**src/rtl/cpu_ctrl.sv**
```systemverilog
// cpu_ctrl: multi-cycle fetch/decode/execute sequencer for the 8-bit mini CPU.
// Fetches over a req/ack port, holds a 4-entry register file and drives the ALU.
module cpu_ctrl #(
    parameter logic [7:0]  RESET_PC = 8'h00,
    parameter int unsigned DATA_W   = 8
) (
    input  logic              clk,
    input  logic              rst,
    output logic              imem_req,
    output logic [7:0]        imem_addr,
    input  logic              imem_ack,
    input  logic [7:0]        imem_rdata,
    output logic [2:0]        alu_op,
    output logic [DATA_W-1:0] alu_a,
    output logic [DATA_W-1:0] alu_b,
    input  logic [DATA_W-1:0] alu_y,
    input  logic              alu_zero,
    output logic [7:0]        pc,
    output logic              retire,
    output logic              halted,
    output logic              zflag
);

    typedef enum logic [2:0] {
        S_FETCH,
        S_DECODE,
        S_FETCH_IMM,
        S_EXEC,
        S_HALT
    } state_e;

    localparam logic [2:0] OP_JNZ  = 3'b100;
    localparam logic [2:0] OP_LDI  = 3'b101;
    localparam logic [2:0] OP_NOP  = 3'b110;
    localparam logic [2:0] OP_HALT = 3'b111;

    state_e                 state_q, state_d;
    logic [7:0]             pc_q, pc_d;
    logic                   req_q, req_d;
    logic [7:0]             addr_q, addr_d;
    logic [6:0]             ir_q, ir_d;
    logic [7:0]             imm_q, imm_d;
    logic [3:0][DATA_W-1:0] rf_q, rf_d;
    logic [2:0]             op_q, op_d;
    logic [DATA_W-1:0]      a_q, a_d;
    logic [DATA_W-1:0]      b_q, b_d;
    logic                   halted_q, halted_d;
    logic                   zflag_q, zflag_d;

    logic [2:0]        opc;
    logic [1:0]        rd;
    logic [1:0]        rs;
    logic [DATA_W-1:0] ld_a;

    // ir_q keeps instruction bits [7:1]; bit 0 carries no meaning
    assign opc  = ir_q[6:4];
    assign rd   = ir_q[3:2];
    assign rs   = ir_q[1:0];
    assign ld_a = (opc == OP_JNZ) ? rf_q[rs] : rf_q[rd];

    always_comb begin
        state_d  = state_q;
        pc_d     = pc_q;
        req_d    = req_q;
        addr_d   = addr_q;
        ir_d     = ir_q;
        imm_d    = imm_q;
        rf_d     = rf_q;
        op_d     = op_q;
        a_d      = a_q;
        b_d      = b_q;
        halted_d = halted_q;
        zflag_d  = zflag_q;
        retire   = 1'b0;
        unique case (state_q)
            S_FETCH, S_FETCH_IMM: begin
                if (!req_q) begin
                    req_d  = 1'b1;
                    addr_d = pc_q;
                end else if (imem_ack) begin
                    req_d = 1'b0;
                    pc_d  = pc_q + 8'd1;
                    // imm is overwritten by the second byte when there is one
                    imm_d = imem_rdata;
                    if (state_q == S_FETCH) begin
                        ir_d    = imem_rdata[7:1];
                        state_d = S_DECODE;
                    end else begin
                        state_d = S_EXEC;
                        op_d    = opc;
                        a_d     = ld_a;
                        b_d     = rf_q[rs];
                    end
                end
            end
            S_DECODE: begin
                unique case (opc)
                    OP_JNZ, OP_LDI: state_d = S_FETCH_IMM;
                    OP_NOP: begin
                        retire  = 1'b1;
                        state_d = S_FETCH;
                    end
                    OP_HALT: begin
                        retire   = 1'b1;
                        halted_d = 1'b1;
                        state_d  = S_HALT;
                    end
                    default: begin
                        state_d = S_EXEC;
                        op_d    = opc;
                        a_d     = ld_a;
                        b_d     = rf_q[rs];
                    end
                endcase
            end
            S_EXEC: begin
                retire  = 1'b1;
                state_d = S_FETCH;
                unique case (opc)
                    OP_JNZ: begin
                        if (alu_y[0]) pc_d = imm_q;
                    end
                    OP_LDI: rf_d[rd] = DATA_W'(imm_q);
                    default: begin
                        rf_d[rd] = alu_y;
                        zflag_d  = alu_zero;
                    end
                endcase
            end
            default: ;
        endcase
    end

    always_ff @(posedge clk or posedge rst) begin
        if (rst) begin
            state_q  <= S_FETCH;
            pc_q     <= RESET_PC;
            req_q    <= 1'b0;
            addr_q   <= 8'h00;
            ir_q     <= '0;
            imm_q    <= 8'h00;
            rf_q     <= '0;
            op_q     <= 3'b000;
            a_q      <= '0;
            b_q      <= '0;
            halted_q <= 1'b0;
            zflag_q  <= 1'b0;
        end else begin
            state_q  <= state_d;
            pc_q     <= pc_d;
            req_q    <= req_d;
            addr_q   <= addr_d;
            ir_q     <= ir_d;
            imm_q    <= imm_d;
            rf_q     <= rf_d;
            op_q     <= op_d;
            a_q      <= a_d;
            b_q      <= b_d;
            halted_q <= halted_d;
            zflag_q  <= zflag_d;
        end
    end

    assign imem_req  = req_q;
    assign imem_addr = addr_q;
    assign alu_op    = op_q;
    assign alu_a     = a_q;
    assign alu_b     = b_q;
    assign pc        = pc_q;
    assign halted    = halted_q;
    assign zflag     = zflag_q;

endmodule

```
**config.mk**
```make
export PLATFORM = ihp-sg13g2
export DESIGN_NAME = cpu_ctrl
export DESIGN_NICKNAME = d
export VERILOG_FILES = /design/src/rtl/cpu_ctrl.sv
export SDC_FILE = /design/constraint.sdc
export NUM_CORES = 1
export LEC_CHECK = 0
export ABC_AREA = 1
export BUFFER_PORTS_ARGS = -buffer_cell sg13g2_buf_2
export CAP_MARGIN = 25
export CORE_MARGIN = 30
export CORE_UTILIZATION = 58
export DETAILED_ROUTE_END_ITERATION = 8
export PLACE_DENSITY = 0.82
export SETUP_SLACK_MARGIN = 0.2
export SLEW_MARGIN = 20
export SYNTH_ARGS = -nofsm -noshare
export SYNTH_HDL_FRONTEND = slang
export SYNTH_SLANG_ARGS = --single-unit
```
**constraint.sdc**
```tcl
create_clock -name clk -period 2.3 [get_ports clk]
set_input_delay 0.345 -clock clk [delete_from_list [all_inputs] [get_ports clk]]
set_output_delay 0.345 -clock clk [all_outputs]
set_load 0.01 [all_outputs]
```
==> metrics.cfg, run 1 <==
[setup_path]
cp_top_family = simple AND/OR/NAND/NOR gates
rrSetupSlack_ns = 0.85
worstPathMaxFanout = 7
r2r_start = state_q[2]
slowest_stage = dfrbpq_1
critPathMaxStageDelay_ns = 0.23
cp_data_arrival_time_ns = 1.67
worstSetupStartpointType = flop
path_cells = inv_8 > nand2_2 > nor2_2 > inv_2 > nor2_2 > inv_2 > nor2_1 > buf_1 > mux2_1
required_ns = 2.52
reg2reg_depth = 9
critPathCaptureType = flop
reg2reg_to = rf_q[10]
crit_buf_inv = 4
crit_type = flop to flop

[global_route]
grt_util_metal2_pct = 16.0
grt_max_degree = 17
grt_overflow_total = 0
grt_pass1_wl_mm = 23.7
antenna_found_initial = 0
grt_use_metal3_pct = 10.8
grt_pass1_vias = 3572
grt_use_total_pct = 6.68
top_usage_layer = Metal2
gr-usage-metal4_pct = 0.487

[drt]
drt-wirelength-per-cell_um = 26.6
drt-total-wl_mm = 15.1
wl_metal2_mm = 7.60
drtAntennaViolNets = 0
drc_errors = 0
vias = 3534
wl_metal3_mm = 6.88
wl_metal4_um = 621
firstDrtPassIters = 6
drt_iter0_markers = 223
drt-vias-per-instance = 6.22

[synthesis]
ys_ff_latch = 88
post_synth_inst_count = 466
synth_top_area_cell = dfrbpq_1
ys_top_cells_by_area = dfrbpq_1, nand2_1, mux2_1
synth.top_cell.area_share_pct = 54.9
ys_types = 26
ys_warn_count = 1
avgSynthCellArea_um2 = 16.9
yosysSeqAreaShare_pct = 54.9
ys.flop_type = dfrbpq_1
netlist_area_um2 = 7860
synth_nets = 486

[run_status]
status = finished with violations
violations = max-fanout violations

[placement]
dp.final_hpwl_mm = 11.9
io_buffers = 58
gp_congestion = 0.532

[pwr]
powerDensity_nw_per_um2 = 699
vdd_drop_max_mv = 7.89
p_leak_nw = 328

[cts]
cts_hold_buffers = 0
cts_setup_buffers = 0
cts_resized = 0
clkSinkCount = 88
clockBufferDepth = 2
clkSlewWorstSetupHoldPaths_ns = 0.04
ctsRootBufferMaster = buf_4
cts_tree = done
htree_levels = 4
cts-buffers-inserted = 17
worstSkewPairLatency_ns = 0.34

[final_layout]
final_common_cell = nand2_1
area_delta_synth_final_pct = 12.0
final_cell_mix = nand2_1, dfrbpq_1, buf_2
drive_gt1_share_pct = 16.9
diodes = 0
final_nets = 582

[sta]
setup_tns_ns = 0
slew_headroom_pct = 82.7
skew_ns = 0.00853
min_period_over_period_pct = 63.2
slew_violations = 0
drv_fanout = 1
finalSetupViolCount = 0
tightest_slew_ns = 0.434
finalCriticalPeriod_ns = 1.45
hold_viol = 0
rsz0062_at_grt = false
hold_ws_ns = 0.181
clock.fmax_mhz = 688

[floorplan]
initial_core_util_pct = 59.9
tapCellCount = 0
ios = 59
rows = 30
core_area_um2 = 13100
dieArea_um2 = 31100
die_w_um = 176
die_h_um = 176

[hold_path]
hold_depth = 3
hold_start = imem_rdata[3]
hold_path.class = input port to flop
holdPathEnd = imm_q[3]

[flow_run]
drv_cap = 0

## worst max path at each step
stage | from | end | slack, ns | cells past startpoint
finish | state_q[2] | rf_q[10] | 0.85 | 9
CTS | state_q[2] | rf_q[10] | 0.86 | 9
floorplan | rst | alu_a[0] | 0.23 | 1
detailed placement | imem_ack | alu_a[3] | 0.77 | 10
global route | state_q[0] | alu_a[3] | 0.73 | 10
global placement | imem_ack | alu_a[4] | 0.83 | 10
## logic make-up (layout without fill, tap and decap cells)
group | Yosys count | after routing | share of synthesized area [%]
DFF | 88 | 88 | 54.9
xor gates and xnor gates | 1 | 1 | 0.185
AOI/OAI and AO/OA | 105 | 105 | 12.4
muxes | 31 | 31 | 7.16
buffers and inverters | 70 | 172 | 7.83
and+or+nand+nor | 171 | 171 | 17.6
## worst reg2reg max path: cells and delay by family, from the launching register on
family	cells	stage delay (ns)
buf+inv	4	0.42
flops	1	0.23
mux	1	0.20
simple gates	4	0.49
## per-stage QoR
stage          std cells  cell area [um2]  setup slack, ns  total power, mW  util, %
6_report             568             8800            0.846             6.15     67.1
5_1_grt              568             8800            0.735             6.49     67.1
4_1_cts              568             8800            0.862             6.17     67.1
3_5_place_dp         543             8360            0.775             5.23     63.7
3_3_place_gp         543             8360            0.830             5.17     63.7
2_1_floorplan        466             7860            0.226             4.63        -
## metal layers
layer / up-vias / part of all wire, %
Metal1: 1828 / -
Metal2: 1578 / 50
Metal3: 124 / 46
Metal5: - / 0.066
Metal4: 4 / 4.1
## flip-flops by register name (all words and copies together) (netlist names)
signal and count:
alu_op 3, alu_b 8, halted 1, pc 8, zflag 1, imem_addr 8
imem_req 1, rf_q 32, ir_q 7, alu_a 8, state_q 3, imm_q 8
## Yosys cell counts (2+ instances only)
| cell type | count |
|---|---|
| inv_2 | 4 |
| nor2_1 | 28 |
| a22oi_1 | 10 |
| buf_4 | 5 |
| nand4_1 | 9 |
| a21oi_1 | 44 |
| buf_1 | 5 |
| nor2_2 | 4 |
| nor3_1 | 3 |
| nand2b_1 | 3 |
| nand3_1 | 23 |
| dfrbpq_1 | 88 |
| buf_8 | 7 |
| buf_2 | 6 |
| nand2_2 | 7 |
| inv_4 | 2 |
| nand2_1 | 90 |
| o21ai_1 | 51 |
| mux2_1 | 31 |
| inv_1 | 40 |
## report_power, final
| part | switching [mW] | internal, mW | total (mW) |
|---|---|---|---|
| Combinational | 1.11 | 0.745 | 1.85 |
| Clock | 0.389 | 0.535 | 0.924 |
| Sequential | 0.319 | 3.05 | 3.37 |
## cell type report
type	instances	area, um2
inverter	47	287
clock buffer	17	392
multi-input combinational	308	2930
fill	613	4320
sequential	88	4310
clock inverter	8	43.5
timing repair buffer	100	833
Note: power is estimated with default switching activity, not from simulation.
==> run 2: changes to the inputs <==
==> constraint.sdc (replaced) <==
create_clock -name clk -period 1.4 [get_ports clk]
set_input_delay 0.21 -clock clk [delete_from_list [all_inputs] [get_ports clk]]
set_output_delay 0.21 -clock clk [all_outputs]
set_load 0.01 [all_outputs]
==> metrics.cfg, run 2 (synthesized netlist as in run 1, its figures left out) <==
[run_status]
status = finished with violations
violations = max-fanout violations

[placement]
gp_congestion = 0.524
dp_cells = 549
place_area_um2 = 8450
io_buffers = 58
dp.final_hpwl_mm = 12.3

[sta]
rsz0062_at_grt = true
min_period_over_period_pct = 81.7
drv_fanout = 1
slew_headroom_pct = 86.0
skew_ns = 0.00285
hold_viol = 0
slew_violations = 0
setup_tns_ns = 0
finalCriticalPeriod_ns = 1.14
tightest_slew_ns = 0.352
clock.fmax_mhz = 874
finalSetupViolCount = 0

[cts]
ctsRootBufferMaster = buf_4
cts_tree = done
clkSlewWorstSetupHoldPaths_ns = 0.04
clkSinkCount = 88
worstSkewPairLatency_ns = 0.34
cts_hold_buffers = 0
htree_levels = 4
cts-buffers-inserted = 17
clockBufferDepth = 2

[final_layout]
drive_gt1_share_pct = 22.0
diodes = 0
final_cell_mix = nand2_1, dfrbpq_1, buf_2
fin_area_um2 = 9060
final_common_cell = nand2_1
largest_reg_flops = 32
top_register = rf_q
area_delta_synth_final_pct = 15.4
final_nets = 597
stdcell_count = 583
utilization_pct = 69.1

[floorplan]
die_h_um = 176
ios = 59
initial_core_util_pct = 59.9
rows = 30
tapCellCount = 0
die_w_um = 176
dieArea_um2 = 31100
core_area_um2 = 13100

[setup_path]
cpMostUsedCell = nor2_2
critPathMaxStageDelay_ns = 0.22
critPathCaptureType = flop
reg2reg_depth = 8
crit_buf_inv = 3
rrSetupSlack_ns = 0.26
slowest_stage = dfrbpq_1
worstPathMaxFanout = 6
cp_data_arrival_time_ns = 1.36
crit_type = flop to flop
r2r_start = state_q[0]
required_ns = 1.62
worstSetupStartpointType = flop
reg2reg_to = rf_q[24]
cp_top_family = simple AND/OR/NAND/NOR gates
path_cells = nand2_2 > nor2_2 > inv_2 > nor2_2 > inv_4 > nor2_2 > buf_2 > mux2_1

[drt]
drc_errors = 0
drt-vias-per-instance = 6.29
drt_iter0_markers = 218
drtAntennaViolNets = 0
drt-total-wl_mm = 15.9
drt-wirelength-per-cell_um = 27.3
firstDrtPassIters = 5
vias = 3668

[pwr]
power_mw = 10.3
powerDensity_nw_per_um2 = 1140
vdd_drop_max_mv = 10.1
p_leak_nw = 314

[global_route]
grt_pass1_vias = 3649
grt_pass1_wl_mm = 24.2
grt_use_total_pct = 6.93
antenna_found_initial = 0
grt_overflow_total = 0
grt_max_degree = 17

[flow_run]
drv_cap = 0

[hold_path]
hold_depth = 3
hold_start = imem_rdata[0]
hold_path.class = input port to flop
holdPathEnd = imm_q[0]

[run 2: area by class of cell]
class / count / area [um2]
Clock inverter: 8 / 43.5
Clock buffer: 17 / 392
Inverter: 47 / 294
Sequential cell: 88 / 4310
Multi-Input combinational cell: 308 / 2960
Timing Repair Buffer: 115 / 1060
Fill cell: 610 / 4060
[run 2: worst max path at each step]
| stage | from | to | slack, ns | cells after the start |
|---|---|---|---|---|
| final | state_q[0] | rf_q[24] | 0.26 | 8 |
| after global routing | state_q[0] | imm_q[3] | 0.16 | 8 |
| after CTS | state_q[2] | rf_q[3] | 0.20 | 9 |
| after detailed placement | state_q[2] | rf_q[2] | 0.15 | 9 |
| after global placement | ir_q[4] | pc[3] | 0.19 | 6 |
| after floorplan | rst | alu_a[0] | 0.21 | 1 |
[run 2: power breakdown]
| part | switching (mW) | internal [mW] |
|---|---|---|
| Sequential | 0.538 | 5.02 |
| Clock | 0.642 | 0.879 |
| Combinational | 1.88 | 1.34 |
| Total | 3.06 | 7.24 |
[run 2: layer usage]
layer / up-vias / track usage, % / wire, um
Metal1: 1856 / - / -
Metal2: 1655 / 17.2 / 8070
Metal3: 154 / 11.0 / 7000
Metal4: 3 / 0.287 / 828
Metal5: - / 0 / 17
[run 2: stage by stage]
step | setup slack [ns] | hold WS (ns)
after floorplan | 0.215 | 0.288
after global placement | 0.188 | 0.276
after detailed placement | 0.153 | 0.279
after CTS | 0.201 | 0.0346
after global routing | 0.163 | 0.0202
final | 0.256 | 0.0490
[run 2: worst reg2reg max path: cells and delay by family (launching register included)]
kind | cells | stage delay, ns
simple gates | 4 | 0.38
buf+inv | 3 | 0.25
mux | 1 | 0.18
flops | 1 | 0.22
[run 2: timing repair]
action,4_1_cts,5_1_grt
pin swaps,1,5
hold endpoints to repair,0,0
gates resized for setup,6,22
setup buffers,3,6
endpoints found under the setup margin,41,59
==> run 3: changes to the inputs <==
==> constraint.sdc (replaced) <==
create_clock -name clk -period 1.1 [get_ports clk]
set_input_delay 0.165 -clock clk [delete_from_list [all_inputs] [get_ports clk]]
set_output_delay 0.165 -clock clk [all_outputs]
set_load 0.01 [all_outputs]
==> metrics.cfg, run 3 (synthesized netlist as in run 1, its figures left out) <==
[setup_path]
reg2reg_to = rf_q[31]
crit_start = state_q[2]
required_ns = 1.32
cpMostUsedCell = nor2_2
cp_data_arrival_time_ns = 1.31
worstSetupStartpointType = flop
path_cells = inv_8 > nand2_2 > nor2_2 > inv_2 > nor2_2 > inv_4 > nor2_2 > buf_8 > mux2_1
r2r_start = state_q[2]
worstPathMaxFanout = 4
crit_type = flop to flop
critPathCaptureType = flop
rrSetupSlack_ns = 0.01
endpoint = rf_q[31]
cp_top_family = simple AND/OR/NAND/NOR gates
crit_buf_inv = 4
critPathMaxStageDelay_ns = 0.21
slowest_stage = dfrbpq_2
cp_num_cells = 9
reg2reg_depth = 9

[global_route]
antenna_found_initial = 0
grt_overflow_total = 0
grt_max_degree = 17
grt_use_total_pct = 7.36
grt_pass1_vias = 3868
grt_pass1_wl_mm = 26.0

[final_layout]
diodes = 0
stdcell_count = 627
final_cell_mix = buf_2, nand2_1, dfrbpq_1
final_common_cell = buf_2
utilization_pct = 74.3
top_register = rf_q
drive_gt1_share_pct = 27.3
fin_area_um2 = 9740
largest_reg_flops = 32
area_delta_synth_final_pct = 24.0
final_nets = 634
fillers = 553

[drt]
wl_metal3_mm = 7.01
firstDrtPassIters = 4
wl_metal4_um = 810
drt-vias-per-instance = 6.19
drt-total-wl_mm = 17.0
drtAntennaViolNets = 0
drc_errors = 0
vias = 3878
drt-wirelength-per-cell_um = 27.2
drt_iter0_markers = 204
wl_metal2_mm = 9.19

[sta]
finalSetupViolCount = 0
finalCriticalPeriod_ns = 1.09
drv_fanout = 1
min_period_over_period_pct = 98.9
clock.fmax_mhz = 920
fin_ws_ns = 0.0126
skew_ns = 0.00777
setup_tns_ns = 0
rsz0062_at_grt = true
slew_violations = 0
hold_viol = 0
tightest_slew_ns = 0.240
slew_headroom_pct = 90.4
hold_ws_ns = 0.0314

[placement]
place_area_um2 = 8760
gp_congestion = 0.527
dp_cells = 568
pre_cts_slack_ns = -0.0189
io_buffers = 58
dp.final_hpwl_mm = 12.2

[hold_path]
hold_path.class = input port to flop

[cts]
ctsRootBufferMaster = buf_4
htree_levels = 4
worstSkewPairLatency_ns = 0.34
clockBufferDepth = 2
clkSlewWorstSetupHoldPaths_ns = 0.04
cts-buffers-inserted = 17
clkSinkCount = 88
cts_tree = done

[flow_run]
drv_cap = 0

[floorplan]
die_h_um = 176
rows = 30
dieArea_um2 = 31100
die_w_um = 176
core_area_um2 = 13100
ios = 59
initial_core_util_pct = 59.9
tapCellCount = 0

[run_status]
status = finished with violations
violations = max-fanout violations

[pwr]
powerDensity_nw_per_um2 = 1420
p_leak_nw = 290
power_mw = 13.8
vdd_drop_max_mv = 17.9

## run 3: cell count changes in the layout (fill, tap and decap cells not counted), moves of 2 or more
cell / before / now
dlygate4sd3_1: 0 / 6
buf_2: 72 / 84
buf_4: 5 / 9
a21oi_2: 0 / 4
nor2_2: 8 / 10
dfrbpq_2: 2 / 6
nand2_1: 89 / 83
buf_8: 20 / 29
nand2_2: 8 / 14
nor2_1: 24 / 22
a21oi_1: 44 / 40
inv_2: 5 / 3
buf_1: 35 / 47
dfrbpq_1: 86 / 82
## run 3: area by class of cell
type | count | area [um2] | area share, %
repair buffers | 152 | 1620 | 16.6
multi-input cells | 308 | 3020 | 31.0
inverters | 47 | 296 | 3.04
flip-flops and latches | 88 | 4320 | 44.4
clock inverters | 8 | 43.5 | 0.447
clock buffers | 24 | 443 | 4.54
## run 3: tightest hold or removal path, cell delays in order
cell	delay, ns
buf_2	0.06
inv_1	0.05
a21oi_1	0.06
## run 3: repair_timing
| item | 4_1_cts | 5_1_grt |
|---|---|---|
| hold endpoints to repair | 4 | 2 |
| hold buffers | 4 | 2 |
| setup endpoints to repair | 81 | 84 |
| resized for setup | 40 | 16 |
| pin swaps | 10 | 4 |
| setup buffers | 18 | 3 |
## run 3: worst min-delay path by stage
stage	startpoint	end	slack [ns]	cells past startpoint
floorplan	imem_rdata[0]	imm_q[0]	0.26	2
global placement	halted	halted	0.28	1
detailed placement	alu_a[4]	alu_a[4]	0.28	2
CTS	imem_rdata[1]	imm_q[1]	0.002	3
global route	imem_rdata[6]	imm_q[6]	0.02	3
finish	imem_rdata[6]	imm_q[6]	0.03	3
## run 3: power breakdown
group	total, mW	switching, mW	internal (mW)
combinational	4.67	2.60	2.07
clock	2.05	0.859	1.19
sequential	7.08	0.678	6.40
## run 3: per-layer routing
layer	track usage [%]	part of all wire, %	vias up
Metal1	-	-	1936
Metal2	19.4	54	1780
Metal3	10.8	41	160
Metal4	0.201	4.8	2
Metal5	0	0.059	-
